**src/rtl/cpu_clock_ctrl_pkg.sv**
```systemverilog
// Shared CPU definitions: run-mode encodings and the board defaults
// for the CPU clock controller.
package cpu_clock_ctrl_pkg;

   typedef enum logic [1:0] {
      MODE_HALT = 2'b00,
      MODE_RUN  = 2'b01,
      MODE_STEP = 2'b10
   } mode_e;

   localparam int DEFAULT_DIV_C     = 5000000;
   localparam int DEBOUNCE_CYCLES_C = 270000;

   // The spare encoding 2'b11 is treated as HALT.
   function automatic mode_e decode_mode(input logic [1:0] m);
      case (m)
         2'b01:   return MODE_RUN;
         2'b10:   return MODE_STEP;
         default: return MODE_HALT;
      endcase
   endfunction

endpackage

```
**src/rtl/cpu_clock_ctrl_debounce.sv**
```systemverilog
// Step-button conditioner: two-flop synchroniser followed by a run-length
// debouncer with a registered level output (button is active-low).
module debounce
   import cpu_clock_ctrl_pkg::*;
#(
   parameter int DEBOUNCE_CYCLES = DEBOUNCE_CYCLES_C
) (
   input  logic clk,
   input  logic reset,
   input  logic btn_raw,
   output logic btn_db,
   output logic btn_armed
);

   localparam int RUN_W = $clog2(DEBOUNCE_CYCLES + 1);

   logic [1:0]       sync_q, sync_d;
   logic             samp_q, samp_d;
   logic [RUN_W-1:0] run_q, run_d;
   logic             db_q, db_d;
   logic             armed_q, armed_d;
   logic             s;

   assign s = sync_q[1];

   always_comb begin
      sync_d  = {sync_q[0], btn_raw};
      samp_d  = s;
      run_d   = run_q;
      db_d    = db_q;
      armed_d = armed_q;
      if (s != samp_q) begin
         run_d = RUN_W'(1);
      end else if (run_q < RUN_W'(DEBOUNCE_CYCLES)) begin
         run_d = run_q + RUN_W'(1);
      end
      // Presses are only trusted once a full released run has been seen since reset,
      // so a button held through reset cannot produce a press on release of reset.
      if (run_d == RUN_W'(DEBOUNCE_CYCLES)) begin
         db_d = s;
         if (s) armed_d = 1'b1;
      end
   end

   always_ff @(posedge clk) begin
      if (!reset) begin
         sync_q  <= 2'b11;
         samp_q  <= 1'b1;
         run_q   <= '0;
         db_q    <= 1'b1;
         armed_q <= 1'b0;
      end else begin
         sync_q  <= sync_d;
         samp_q  <= samp_d;
         run_q   <= run_d;
         db_q    <= db_d;
         armed_q <= armed_d;
      end
   end

   assign btn_db    = db_q;
   assign btn_armed = armed_q;

endmodule

```
**src/rtl/cpu_clock_ctrl.sv**
```systemverilog
// CPU clock-enable generator: one-cycle tick pulses from a programmable
// divider in RUN, or one per debounced button press in STEP.
module cpu_clock_ctrl
   import cpu_clock_ctrl_pkg::*;
#(
   parameter int DIV_WIDTH       = 24,
   parameter int DEFAULT_DIV     = DEFAULT_DIV_C,
   parameter int DEBOUNCE_CYCLES = DEBOUNCE_CYCLES_C,
   parameter int CNT_WIDTH       = 32
) (
   input  logic                 clk,
   input  logic                 reset,
   input  logic                 enable,
   input  logic [1:0]           mode,
   input  logic                 div_load,
   input  logic [DIV_WIDTH-1:0] div_value,
   input  logic                 step_btn,
   output logic                 tick,
   output logic [CNT_WIDTH-1:0] tick_count,
   output logic [DIV_WIDTH-1:0] div_cur
);

   mode_e                mode_q, mode_d, mode_in;
   logic [DIV_WIDTH-1:0] div_q, div_d;
   logic [DIV_WIDTH-1:0] cnt_q, cnt_d;
   logic [DIV_WIDTH-1:0] div_eff;
   logic [CNT_WIDTH-1:0] tcnt_q, tcnt_d;
   logic                 db_prev_q, db_prev_d;
   logic                 step_pend_q, step_pend_d;
   logic                 btn_db, btn_armed;
   logic                 run_act, step_act, run_tick, press;

   debounce #(
      .DEBOUNCE_CYCLES(DEBOUNCE_CYCLES)
   ) u_debounce (
      .clk      (clk),
      .reset    (reset),
      .btn_raw  (step_btn),
      .btn_db   (btn_db),
      .btn_armed(btn_armed)
   );

   assign mode_in  = decode_mode(mode);
   assign div_eff  = (div_q == '0) ? DIV_WIDTH'(1) : div_q;
   assign run_act  = enable && (mode_q == MODE_RUN);
   assign step_act = enable && (mode_q == MODE_STEP);
   assign run_tick = run_act && (cnt_q == div_eff - DIV_WIDTH'(1));
   assign press    = db_prev_q && !btn_db && btn_armed;
   // Gating with reset aborts a terminal count that coincides with reset.
   assign tick     = reset && (run_tick || (step_pend_q && step_act));

   always_comb begin
      mode_d      = mode_in;
      div_d       = div_load ? div_value : div_q;
      db_prev_d   = btn_db;
      step_pend_d = press && step_act;
      tcnt_d      = tcnt_q;
      cnt_d       = cnt_q;
      if (div_load || (mode_in != mode_q) || !run_act || run_tick) begin
         cnt_d = '0;
      end else begin
         cnt_d = cnt_q + DIV_WIDTH'(1);
      end
      if (tick) tcnt_d = tcnt_q + CNT_WIDTH'(1);
   end

   always_ff @(posedge clk) begin
      if (!reset) begin
         mode_q      <= MODE_HALT;
         div_q       <= DIV_WIDTH'(DEFAULT_DIV);
         cnt_q       <= '0;
         tcnt_q      <= '0;
         db_prev_q   <= 1'b1;
         step_pend_q <= 1'b0;
      end else begin
         mode_q      <= mode_d;
         div_q       <= div_d;
         cnt_q       <= cnt_d;
         tcnt_q      <= tcnt_d;
         db_prev_q   <= db_prev_d;
         step_pend_q <= step_pend_d;
      end
   end

   assign tick_count = tcnt_q;
   assign div_cur    = div_q;

endmodule

```
**config.mk**
```make
export PLATFORM = ihp-sg13g2
export DESIGN_NAME = cpu_clock_ctrl
export DESIGN_NICKNAME = d
export VERILOG_FILES = /design/src/rtl/cpu_clock_ctrl_pkg.sv /design/src/rtl/cpu_clock_ctrl_debounce.sv /design/src/rtl/cpu_clock_ctrl.sv
export SDC_FILE = /design/constraint.sdc
export NUM_CORES = 1
export LEC_CHECK = 0
export ABC_AREA = 1
export BUFFER_PORTS_ARGS = -buffer_cell sg13g2_buf_2
export CORE_MARGIN = 20
export CORE_UTILIZATION = 53
export CTS_CLUSTER_SIZE = 8
export DETAILED_ROUTE_END_ITERATION = 10
export PLACE_DENSITY = 0.89
export SLEW_MARGIN = 20
export SYNTH_ARGS = -nofsm -noshare
export SYNTH_HDL_FRONTEND = slang
export SYNTH_SLANG_ARGS = --single-unit
export TNS_END_PERCENT = 50
```
**constraint.sdc**
```tcl
create_clock -name clk -period 2.29 [get_ports clk]
set_clock_uncertainty 0.1 [all_clocks]
set_input_delay 0.458 -clock clk [delete_from_list [all_inputs] [get_ports clk]]
set_output_delay 0.458 -clock clk [all_outputs]
set_load 0.02 [all_outputs]
```
==> results of run 1 <==
[final cells by class]
type	instances	area share [%]
Inverter	118	4.43
Sequential cell	108	36.4
Multi-Input combinational cell	548	35.2
Clock buffer	28	5.65
Clock inverter	4	0.148
Tie cell	108	5.34
Timing Repair Buffer	201	12.8
[state kept, by name (all words and copies together) (netlist names)]
name / cells
db_prev_q: 1
u_debounce.samp_q: 1
div_cur: 24
u_debounce.run_q: 19
u_debounce.btn_armed: 1
u_debounce.btn_db: 1
step_pend_q: 1
tick_count: 32
mode_q: 2
u_debounce.sync_q: 2
cnt_q: 24
[path summary, 6_finish.rpt]
kind / from / to / slack, ns
setup reg to reg: div_cur[6] / tick_count[3] / -0.19
setup / recovery: div_cur[3] / tick / -0.48
hold / removal: u_debounce.sync_q[0] / u_debounce.sync_q[1] / 0.18
hold reg to reg: u_debounce.sync_q[0] / u_debounce.sync_q[1] / 0.18
[critical path, delay by kind of cell (launching register included)]
family	cells	cell delay (ns)
flops	1	0.20
simple gates	16	1.41
buf+inv	3	0.32
[layer usage]
layer / global-route usage, % / vias up
Metal1: - / 3135
Metal2: 24.0 / 2702
Metal3: 13.3 / 280
Metal4: 0.214 / 4
Metal5: 0 / -
[repair_timing]
action | CTS | global route
endpoints found under the setup margin | 53 | 59
pin swaps | 21 | 26
gates resized for setup | 25 | 65
setup buffers | 12 | 14
[through the flow]
stage | total power, mW | setup TNS (ns) | util, % | std cells | area, um2
after floorplan | 2.77 | -0.0750 | - | 906 | 11900
after global placement | 2.87 | 0 | 65.4 | 1063 | 13200
after detailed placement | 2.87 | -1.63 | 65.4 | 1063 | 13200
after CTS | 4.56 | -0.522 | 70.4 | 1102 | 14200
after global routing | 4.68 | -18.55 | 72.8 | 1115 | 14700
final | 4.56 | -6.89 | 72.8 | 1115 | 14700
[power breakdown]
part	switching [mW]	total, mW	internal (mW)
Combinational	0.182	0.285	0.103
Clock	0.580	1.69	1.10
Sequential	0.0133	2.59	2.58
[cells by family (layout without fill, tap and decap cells)]
kind of cell	count (synthesis)	count (layout)	share of synthesized area (%)
AND/OR/NAND/NOR	435	435	33.4
buffers and inverters	142	351	8.15
flip-flops	108	108	47.9
AO/OA/AOI/OAI	89	89	7.36
XOR/XNOR	24	24	3.15
other	1	108	0.0657
[cells in the final DEF, fill, tap and decap left out]
cell	synthesis	layout
a22oi_1	1	1
buf_16	0	18
a21oi_1	55	46
nor3_2	4	17
xor2_1	6	6
nand2_2	17	42
nand3_1	61	61
nor4_1	1	1
nor3_1	46	33
nor2b_2	0	6
nor2_1	103	85
nor4_2	1	1
dfrbpq_1	108	85
dfrbpq_2	0	23
nand2b_2	2	2
inv_2	2	4
buf_8	3	11
a21oi_2	0	9
buf_1	13	103
xnor2_1	18	18
o21ai_1	32	32
inv_1	116	118
nand4_1	12	12
nor2_2	14	32
nand3b_1	3	3
buf_4	3	1
nor2b_1	26	20
and3_1	3	3
nand2b_1	11	11
a21o_1	1	1
tiehi	1	108
and2_1	6	6
buf_2	5	96
nand2_1	125	100
==> reports/qor.csv, run 1 <==
stage,metric,value,unit
global_route,antenna_found_initial,0,
power,p_leak,447,nW
clock_tree,cts_made_buffers,17,
timing,fin_ws,-0.476,ns
routing,via_per_inst,5.49,
cells_and_area,area_delta_synth_final,32.8,%
timing,setup_viol,57,
timing,rsz0062_at_grt,yes,
setup_path,path_class,reg2out,
routing,highest_layer,Metal5,
timing,whs,0.177,ns
clock_tree,root_buffer,buf_8,
synthesis,synth_commonest_cells,"nand2_1, inv_1, dfrbpq_1",
placement,dp_hpwl,17400,um
cells_and_area,n_antenna_cell,0,
synthesis,syn_area,0.0110,mm2
global_route,grt_pass1_vias,5789,
placement,gp_congestion,0.523,
status,run_status,finished with violations,
clock_tree,cts_tree,built,
global_route,gr-usage-all-layers,9.05,%
synthesis,synth_seq_cells,108,
floorplan,die_h,184,um
synthesis,syn-instance-count,799,
setup_path,cpPeakStageDelay,0.20,ns
cells_and_area,regArea,0.00533,mm2
clock_tree,insertion_delay,0.30,ns
clock_tree,cts_buffer_depth,2,
clock_tree,cts_num_sinks,108,
setup_path,reg2regPathDepth,24,
setup_path,crit_required,1.73,ns
setup_path,slowest_stage,dfrbpq_2,
routing,detail-route-antenna-nets,0,
timing,worst_slew_pin_slew,0.291,ns
flow_run,drv_cap,0,
timing,drv_fanout,1,
floorplan,initial_core_util,54.8,%
power,p_per_area,311,mW/mm2
hold_path,min_path_type,reg2reg,
floorplan,core-area,0.0201,mm2
routing,drtIter0Drc,437,
setup_path,crit_arrival,2.21,ns
setup_path,cpMostUsedCell,nand3_1,
hold_path,hold_depth,1,
routing,route.metal3.wl,9460,um
setup_path,cp-end-kind,output pin,
status,violations,"fanout limit, setup timing",
cells_and_area,drive_above_1_share,23.5,%
timing,drv_slew,0,
floorplan,nWellTaps,0,
clock_tree,htree_levels,4,
synthesis,synth_warnings,1,
floorplan,dieWidth,184,um
cells_and_area,nNetsFinal,1133,
timing,hold_viol,0,
synthesis,avgSynthCellArea,13.8,um2
setup_path,path_cells,nor2_2 > nand2_1 > nor2_1 > nand3_1 > nand3_1 > nor2_2 > nand3_1 > buf_2 > nor2_2 > buf_1 > nand3_1 > nand3_1 > nand3_1 > nor2_2 > nand3_1 > nor2_2 > nor2b_2 > nor2_2 > buf_8,
placement,dpl_worst_slack,-0.0973,ns
synthesis,synthDistinctLibCells,30,
clock_tree,cts_hold_buf,0,
floorplan,die-area,0.0340,mm2
routing,dr_total_vias,6121,
routing,drt_wl_total,24600,um
timing,slew_headroom,88.4,%
routing,wl_metal2,13300,um
synthesis,ys_top_cells_by_area,"dfrbpq_1, nand2_1, nor2_1",
synthesis,ys.flop_type,dfrbpq_1,
setup_path,critPathMaxFanout,4,
timing,max_clock_freq,361,MHz
routing,drc,0,
cells_and_area,num-fill-cells,873,
placement,io_buffer_count,87,
clock_tree,path_clk_slew,0.03,ns
global_route,grt_pass1_wl,35800,um
floorplan,rows,37,
routing,wl_per_cell,22.0,um
synthesis,ys_seq_area_share,47.9,%
routing,firstDrtPassIters,4,
routing,wl_metal4,1780,um
timing,finalCritPeriodShare,121,%
synthesis,synth_most_common_cell,nand2_1,
synthesis,synth_top_area_share,47.9,%
timing,finalCriticalPeriod,2.77,ns
synthesis,yosysTopAreaCell,dfrbpq_1,
setup_path,startpoint_type,flop,
global_route,grt.overflow.total,0,
cells_and_area,multiInputGateArea,0.00517,mm2
floorplan,io_pins,88,
power,peakVddDrop,6.37,mV
global_route,grt_max_degree,17,
(Power assumes the default switching activity.)
==> run 2, diff against run 1 <==
Settings changed: CORE_UTILIZATION 53 to 51, CTS_CLUSTER_SIZE 8 to 4, PLACE_DENSITY 0.89 to 0.86, RECOVER_POWER from default to 50.
==> run 2 against run 1 <==
  * The flow still finishes with violations (fanout limit, setup timing)
  * Worst hold slack better by 0.0022 ns
  * Combinational power decreased by 5%
  * Final area is 0.74% lower
  * Global-route usage shrank 0.63 points
  * Count of clock-buffer cells in the layout fell by 1
  * Register-to-register slack got worse by 0.02 ns
  * Core utilization fell by 3.8 points
  * Worst setup slack gained 0.085 ns
  * Sequential cell count is the same
  * Maximum frequency rose by 3.2%
  * First-iteration DRC count shrank 15%
  * Sequential share of layout area is 0.27 points higher
==> reports/qor.csv, run 2 (synthesis gave the netlist of run 1 again) <==
stage,metric,value,unit,change
timing,worst_slew_pin_slew,0.270,ns,was 0.291 ns
setup_path,rrSetupSlack,-0.21,ns,was -0.19 ns
routing,drtIter0Drc,372,,was 437
clock_tree,cts_tree,built,,unchanged
clock_tree,cts_hold_buf,0,,unchanged
timing,setup_viol,57,,unchanged
clock_tree,cts_buffer_depth,2,,unchanged
floorplan,rows,38,,was 37
global_route,gr-usage-all-layers,8.42,%,was 9.05%
setup_path,crit_family,simple AND/OR/NAND/NOR gates,,unchanged
cells_and_area,layout.cells.most_common_list,"inv_1, buf_1, tiehi",,"was inv_1, tiehi, buf_1"
cells_and_area,n_antenna_cell,0,,unchanged
timing,whs,0.179,ns,was 0.177 ns
status,run_status,finished with violations,,unchanged
timing,finalCritPeriodShare,117,%,was 121%
power,switching_share,16.3,%,was 17.0%
routing,dr_total_vias,5854,,was 6121
setup_path,reg2regPathDepth,14,,was 24
setup_path,worst-path-buf-inv,3,,unchanged
clock_tree,cts_made_buffers,17,,unchanged
setup_path,critPathMaxFanout,7,,was 4
hold_path,hp-start,u_debounce.sync_q[0],,unchanged
setup_path,cpPeakStageDelay,0.18,ns,was 0.20 ns
power,pwr-share-seq,57.4,%,was 56.8%
clock_tree,htree_levels,4,,unchanged
cells_and_area,nNetsFinal,1121,,was 1133
setup_path,slowest_stage,dfrbpq_2,,unchanged
floorplan,die_h,187,um,was 184 um
hold_path,min_path_type,reg2reg,,unchanged
hold_path,hold_depth,1,,unchanged
cells_and_area,largest_reg_flops,32,,unchanged
timing,drv_fanout,1,,unchanged
routing,drt_wl_total,23300,um,was 24600 um
clock_tree,cts_num_sinks,108,,unchanged
floorplan,dieWidth,187,um,was 184 um
floorplan,die-area,0.0350,mm2,was 0.0340 mm2
status,violations,"fanout limit, setup timing",,unchanged
placement,io_buffer_count,87,,unchanged
power,power_frac_comb,6.0,%,was 6.2%
floorplan,initial_core_util,52.4,%,was 54.8%
routing,via_per_inst,5.31,,was 5.49
power,p_leak,501,nW,was 447 nW
setup_path,crit_required,1.73,ns,about the same
cells_and_area,fin_util,69.0,%,was 72.8%
setup_path,path_cells,nor2_2 > nand3_1 > inv_1 > nand3_1 > nor2_2 > nand3_1 > nor2b_2 > buf_8 > nand4_1 > nand2_2 > xor2_1 > nand2_1 > nor2_2 > nand2_2 > nor2_2 > nor2b_2 > nor2_2 > buf_8,,was nor2_2 > nand2_1 > nor2_1 > nand3_1 > nand3_1 > nor2_2 > nand3_1 > buf_2 > nor2_2 > buf_1 > nand3_1 > nand3_1 > nand3_1 > nor2_2 > nand3_1 > nor2_2 > nor2b_2 > nor2_2 > buf_8
cells_and_area,layout_commonest_cell,inv_1,,unchanged
timing,rsz0062_at_grt,yes,,unchanged
timing,slew_headroom,89.2,%,was 88.4%
routing,detail-route-antenna-nets,0,,unchanged
setup_path,r2r_end,tick_count[28],,was tick_count[3]
power,p_per_area,310,mW/mm2,was 311 mW/mm2
clock_tree,root_buffer,buf_8,,unchanged
global_route,antenna_found_initial,0,,unchanged
timing,finalCriticalPeriod,2.68,ns,was 2.77 ns
setup_path,reg2reg_from,tick_count[0],,was div_cur[6]
setup_path,startpoint_type,flop,,unchanged
clock_tree,path_clk_slew,0.03,ns,about the same
timing,hold_viol,0,,unchanged
setup_path,cpMostUsedCell,nor2_2,,was nand3_1
power,internal-power,3.78,mW,was 3.79 mW
setup_path,crit_arrival,2.12,ns,was 2.21 ns
cells_and_area,area_delta_synth_final,31.8,%,was 32.8%
setup_path,path_class,reg2out,,unchanged
routing,drc,0,,unchanged
placement,dp_hpwl,16800,um,was 17400 um
cells_and_area,drive_above_1_share,21.1,%,was 23.5%
timing,max_clock_freq,373,MHz,was 361 MHz
routing,firstDrtPassIters,4,,unchanged
timing,fin_ws,-0.391,ns,was -0.476 ns
power,power_switching,0.735,mW,was 0.775 mW
clock_tree,insertion_delay,0.30,ns,about the same
power,peakVddDrop,11.1,mV,was 6.37 mV
setup_path,cp-end-kind,output pin,,unchanged
floorplan,io_pins,88,,unchanged
placement,gp_congestion,0.521,,was 0.523
floorplan,nWellTaps,0,,unchanged
routing,wl_per_cell,21.1,um,was 22.0 um
global_route,grt_pass1_wl,34100,um,was 35800 um
flow_run,drv_cap,0,,unchanged
hold_path,hold_end,u_debounce.sync_q[1],,unchanged
timing,drv_slew,0,,unchanged
power,clkPwrFrac,36.6,%,was 36.9%
global_route,grt_max_degree,17,,unchanged
global_route,grt_pass1_vias,5642,,was 5789
global_route,grt.overflow.total,0,,unchanged
floorplan,core-area,0.0211,mm2,was 0.0201 mm2
==> run 2: cell type report <==
| cell class | count | area, um2 |
|---|---|---|
| fillers | 1011 | 6540 |
| inverters | 118 | 648 |
| repair buffers | 189 | 1780 |
| multi-input cells | 548 | 5170 |
| flip-flops and latches | 108 | 5330 |
| clock buffers | 27 | 822 |
| clock inverters | 4 | 21.8 |
| tie cells | 108 | 784 |
==> run 2: through the flow <==
| step | cells | instance area (um2) | power [mW] | setup WS, ns | setup TNS [ns] |
|---|---|---|---|---|---|
| 6_report | 1102 | 14600 | 4.51 | -0.391 | -6.39 |
| 3_3_place_gp | 1057 | 13100 | 2.86 | 0.0179 | 0 |
| 2_1_floorplan | 906 | 11900 | 2.77 | -0.0750 | -0.0750 |
| 4_1_cts | 1092 | 14100 | 4.53 | -0.321 | -0.449 |
| 3_5_place_dp | 1057 | 13100 | 2.87 | -0.110 | -1.36 |
| 5_1_grt | 1102 | 14600 | 4.64 | -0.614 | -17.71 |
==> run 2: per-layer routing <==
layer	up-vias	routed length (um)	GRT usage (%)	part of all wire [%]
Metal2	2515	13000	22.4	56
Metal5	-	0	0	0
Metal3	227	9090	12.4	39
Metal1	3112	-	-	-
Metal4	0	1220	0.0389	5.2
==> run 2: worst max path at each step <==
stage | from | to | slack (ns) | cells after the start
floorplan | div_cur[11] | tick | -0.08 | 21
global route | div_cur[14] | tick | -0.61 | 19
CTS | div_cur[14] | tick | -0.32 | 20
detailed placement | div_cur[20] | tick_count[24] | -0.11 | 23
global placement | div_cur[17] | tick | 0.02 | 18
finish | div_cur[2] | tick | -0.39 | 18
==> run 2: power groups by stage <==
stage / clock network [mW] / logic, mW / registers, mW
floorplan: 0 / 0.138 / 2.64
global placement: 0 / 0.251 / 2.61
detailed placement: 0 / 0.256 / 2.61
CTS: 1.68 / 0.260 / 2.59
global route: 1.74 / 0.306 / 2.59
finish: 1.65 / 0.272 / 2.59
==> run 2: timing repair <==
| item | in CTS | in global routing |
|---|---|---|
| hold endpoints to repair | 0 | 0 |
| setup endpoints to repair | 55 | 59 |
| gates resized for setup | 16 | 71 |
| pin swaps | 7 | 30 |
| setup buffers | 4 | 26 |
==> run 3, diff against run 2 <==
Settings changed: RECOVER_POWER 50 to 100.
==> run 3 against run 2 <==
  * The run still ends with fanout limit, setup timing unresolved
  * Clock power about the same
  * Maximum frequency barely moved
  * Count of clock-buffer cells in the layout is the same
  * Largest power group unchanged
==> reports/qor.csv, run 3 (synthesis gave the netlist of run 1 again) <==
stage,metric,value,unit,change
timing,worst_slew_pin_slew,0.268,ns,was 0.270 ns
timing,slew_headroom,89.3,%,was 89.2%
floorplan,nWellTaps,0,,unchanged
routing,drc,0,,unchanged
cells_and_area,num-fill-cells,1028,,was 1011
timing,hold_viol,0,,unchanged
floorplan,die_h,187,um,unchanged
clock_tree,cts_num_sinks,108,,unchanged
clock_tree,cts_hold_buf,0,,unchanged
timing,rsz0062_at_grt,yes,,unchanged
placement,dp_hpwl,16800,um,unchanged
global_route,grt_max_degree,17,,unchanged
clock_tree,cts_made_buffers,17,,unchanged
power,pwr-share-seq,57.5,%,was 57.4%
global_route,grt.overflow.total,0,,unchanged
placement,dpl_worst_slack,-0.110,ns,unchanged
clock_tree,root_buffer,buf_8,,unchanged
timing,fin_ws,-0.389,ns,was -0.391 ns
setup_path,crit_required,1.73,ns,about the same
routing,drtIter0Drc,323,,was 372
routing,wl_per_cell,21.1,um,about the same
power,power_frac_comb,5.9,%,was 6.0%
cells_and_area,layout.cells.most_common_list,"buf_1, inv_1, tiehi",,"was inv_1, buf_1, tiehi"
routing,dr_total_vias,5811,,was 5854
global_route,grt_pass1_wl,34100,um,unchanged
setup_path,critPathMaxFanout,7,,unchanged
cells_and_area,area_delta_synth_final,31.2,%,was 31.8%
status,run_status,finished with violations,,unchanged
global_route,antenna_found_initial,0,,unchanged
timing,setup_tns,-6.49,ns,was -6.39 ns
timing,drv_slew,0,,unchanged
floorplan,core-area,0.0211,mm2,unchanged
routing,firstDrtPassIters,4,,unchanged
setup_path,cp-end-kind,output pin,,unchanged
placement,gp_congestion,0.521,,unchanged
clock_tree,htree_levels,4,,unchanged
power,power,4.51,mW,about the same
hold_path,min_path_type,reg2reg,,unchanged
power,p_leak,500,nW,was 501 nW
setup_path,startpoint_type,flop,,unchanged
cells_and_area,final_cells,1102,,unchanged
floorplan,dieWidth,187,um,unchanged
power,p_per_area,311,mW/mm2,was 310 mW/mm2
placement,io_buffer_count,87,,unchanged
status,violations,"fanout limit, setup timing",,unchanged
clock_tree,cts_buffer_depth,2,,unchanged
routing,detail-route-antenna-nets,0,,unchanged
cells_and_area,drive_above_1_share,18.2,%,was 21.1%
cells_and_area,nNetsFinal,1121,,unchanged
clock_tree,path_clk_slew,0.03,ns,about the same
floorplan,io_pins,88,,unchanged
timing,finalCritPeriodShare,117,%,about the same
placement,dpl_cell_area,0.0131,mm2,unchanged
setup_path,crit_arrival,2.12,ns,about the same
clock_tree,cts_tree,built,,unchanged
timing,max_clock_freq,373,MHz,about the same
routing,drt_wl_total,23200,um,was 23300 um
power,peakVddDrop,11.1,mV,about the same
power,clkPwrFrac,36.6,%,about the same
setup_path,path_class,reg2out,,unchanged
global_route,gr-usage-all-layers,8.42,%,unchanged
cells_and_area,fin_util,68.7,%,was 69.0%
routing,via_per_inst,5.27,,was 5.31
flow_run,drv_cap,0,,unchanged
timing,drv_fanout,1,,unchanged
cells_and_area,largest_reg_flops,32,,unchanged
timing,finalCriticalPeriod,2.68,ns,about the same
cells_and_area,layout_commonest_cell,buf_1,,was inv_1
floorplan,die-area,0.0350,mm2,unchanged
power,internal-power,3.77,mW,was 3.78 mW
placement,place_inst,1057,,unchanged
global_route,grt_pass1_vias,5642,,unchanged
timing,setup_viol,57,,unchanged
floorplan,initial_core_util,52.4,%,unchanged
power,switching_share,16.3,%,about the same
cells_and_area,final_area,0.0145,mm2,was 0.0146 mm2
timing,whs,0.179,ns,about the same
cells_and_area,n_antenna_cell,0,,unchanged
floorplan,rows,38,,unchanged
power,power_switching,0.735,mW,about the same
clock_tree,insertion_delay,0.30,ns,about the same
==> run 3: worst paths after layout <==
kind,slack (ns),cells past startpoint,endpoint,start
max reg2reg,-0.22,14,tick_count[28],tick_count[0]
min reg2reg,0.18,1,u_debounce.sync_q[1],u_debounce.sync_q[0]
max,-0.39,18,tick,div_cur[2]
min,0.18,1,u_debounce.sync_q[1],u_debounce.sync_q[0]
==> run 3: cell type report <==
type	instances	area (um2)	area share, %
clock inverter	4	21.8	0.150
timing repair buffer	189	1730	12.0
sequential	108	5330	36.8
inverter	118	648	4.47
multi-input combinational	548	5150	35.5
clock buffer	27	822	5.67
tie	108	784	5.41
==> run 3: timing repair <==
action	in CTS	in global routing
pin swaps	7	30
setup buffers	4	26
resized for setup	16	71
setup endpoints to repair	55	59
==> run 3: routing by layer <==
layer	up-vias	routed length, um	GRT usage [%]	share of wire (%)
Metal1	3110	-	-	-
Metal5	-	0	0	0
Metal2	2519	13100	22.4	56
Metal4	0	1110	0.0389	4.8
Metal3	182	9040	12.4	39
==> run 3: critical path, cell delays in order (launching register included) <==
cell      delay, ns
dfrbpq_2       0.18
nor2_2         0.08
nand3_1        0.08
inv_1          0.04
nand3_1        0.12
nor2_2         0.11
nand3_1        0.16
nor2b_2        0.11
buf_8          0.11
nand4_1        0.14
nand2_2        0.08
xor2_1         0.12
nand2_1        0.08
nor2_2         0.07
nand2_2        0.06
nor2_2         0.07
nor2b_2        0.05
nor2_2         0.07
buf_8          0.09
==> run 3: power groups by stage <==
stage / registers, mW / clock network (mW) / logic [mW]
3_3_place_gp: 2.61 / 0 / 0.251
3_5_place_dp: 2.61 / 0 / 0.256
4_1_cts: 2.59 / 1.68 / 0.260
5_1_grt: 2.59 / 1.74 / 0.301
2_1_floorplan: 2.64 / 0 / 0.138
6_report: 2.59 / 1.65 / 0.267
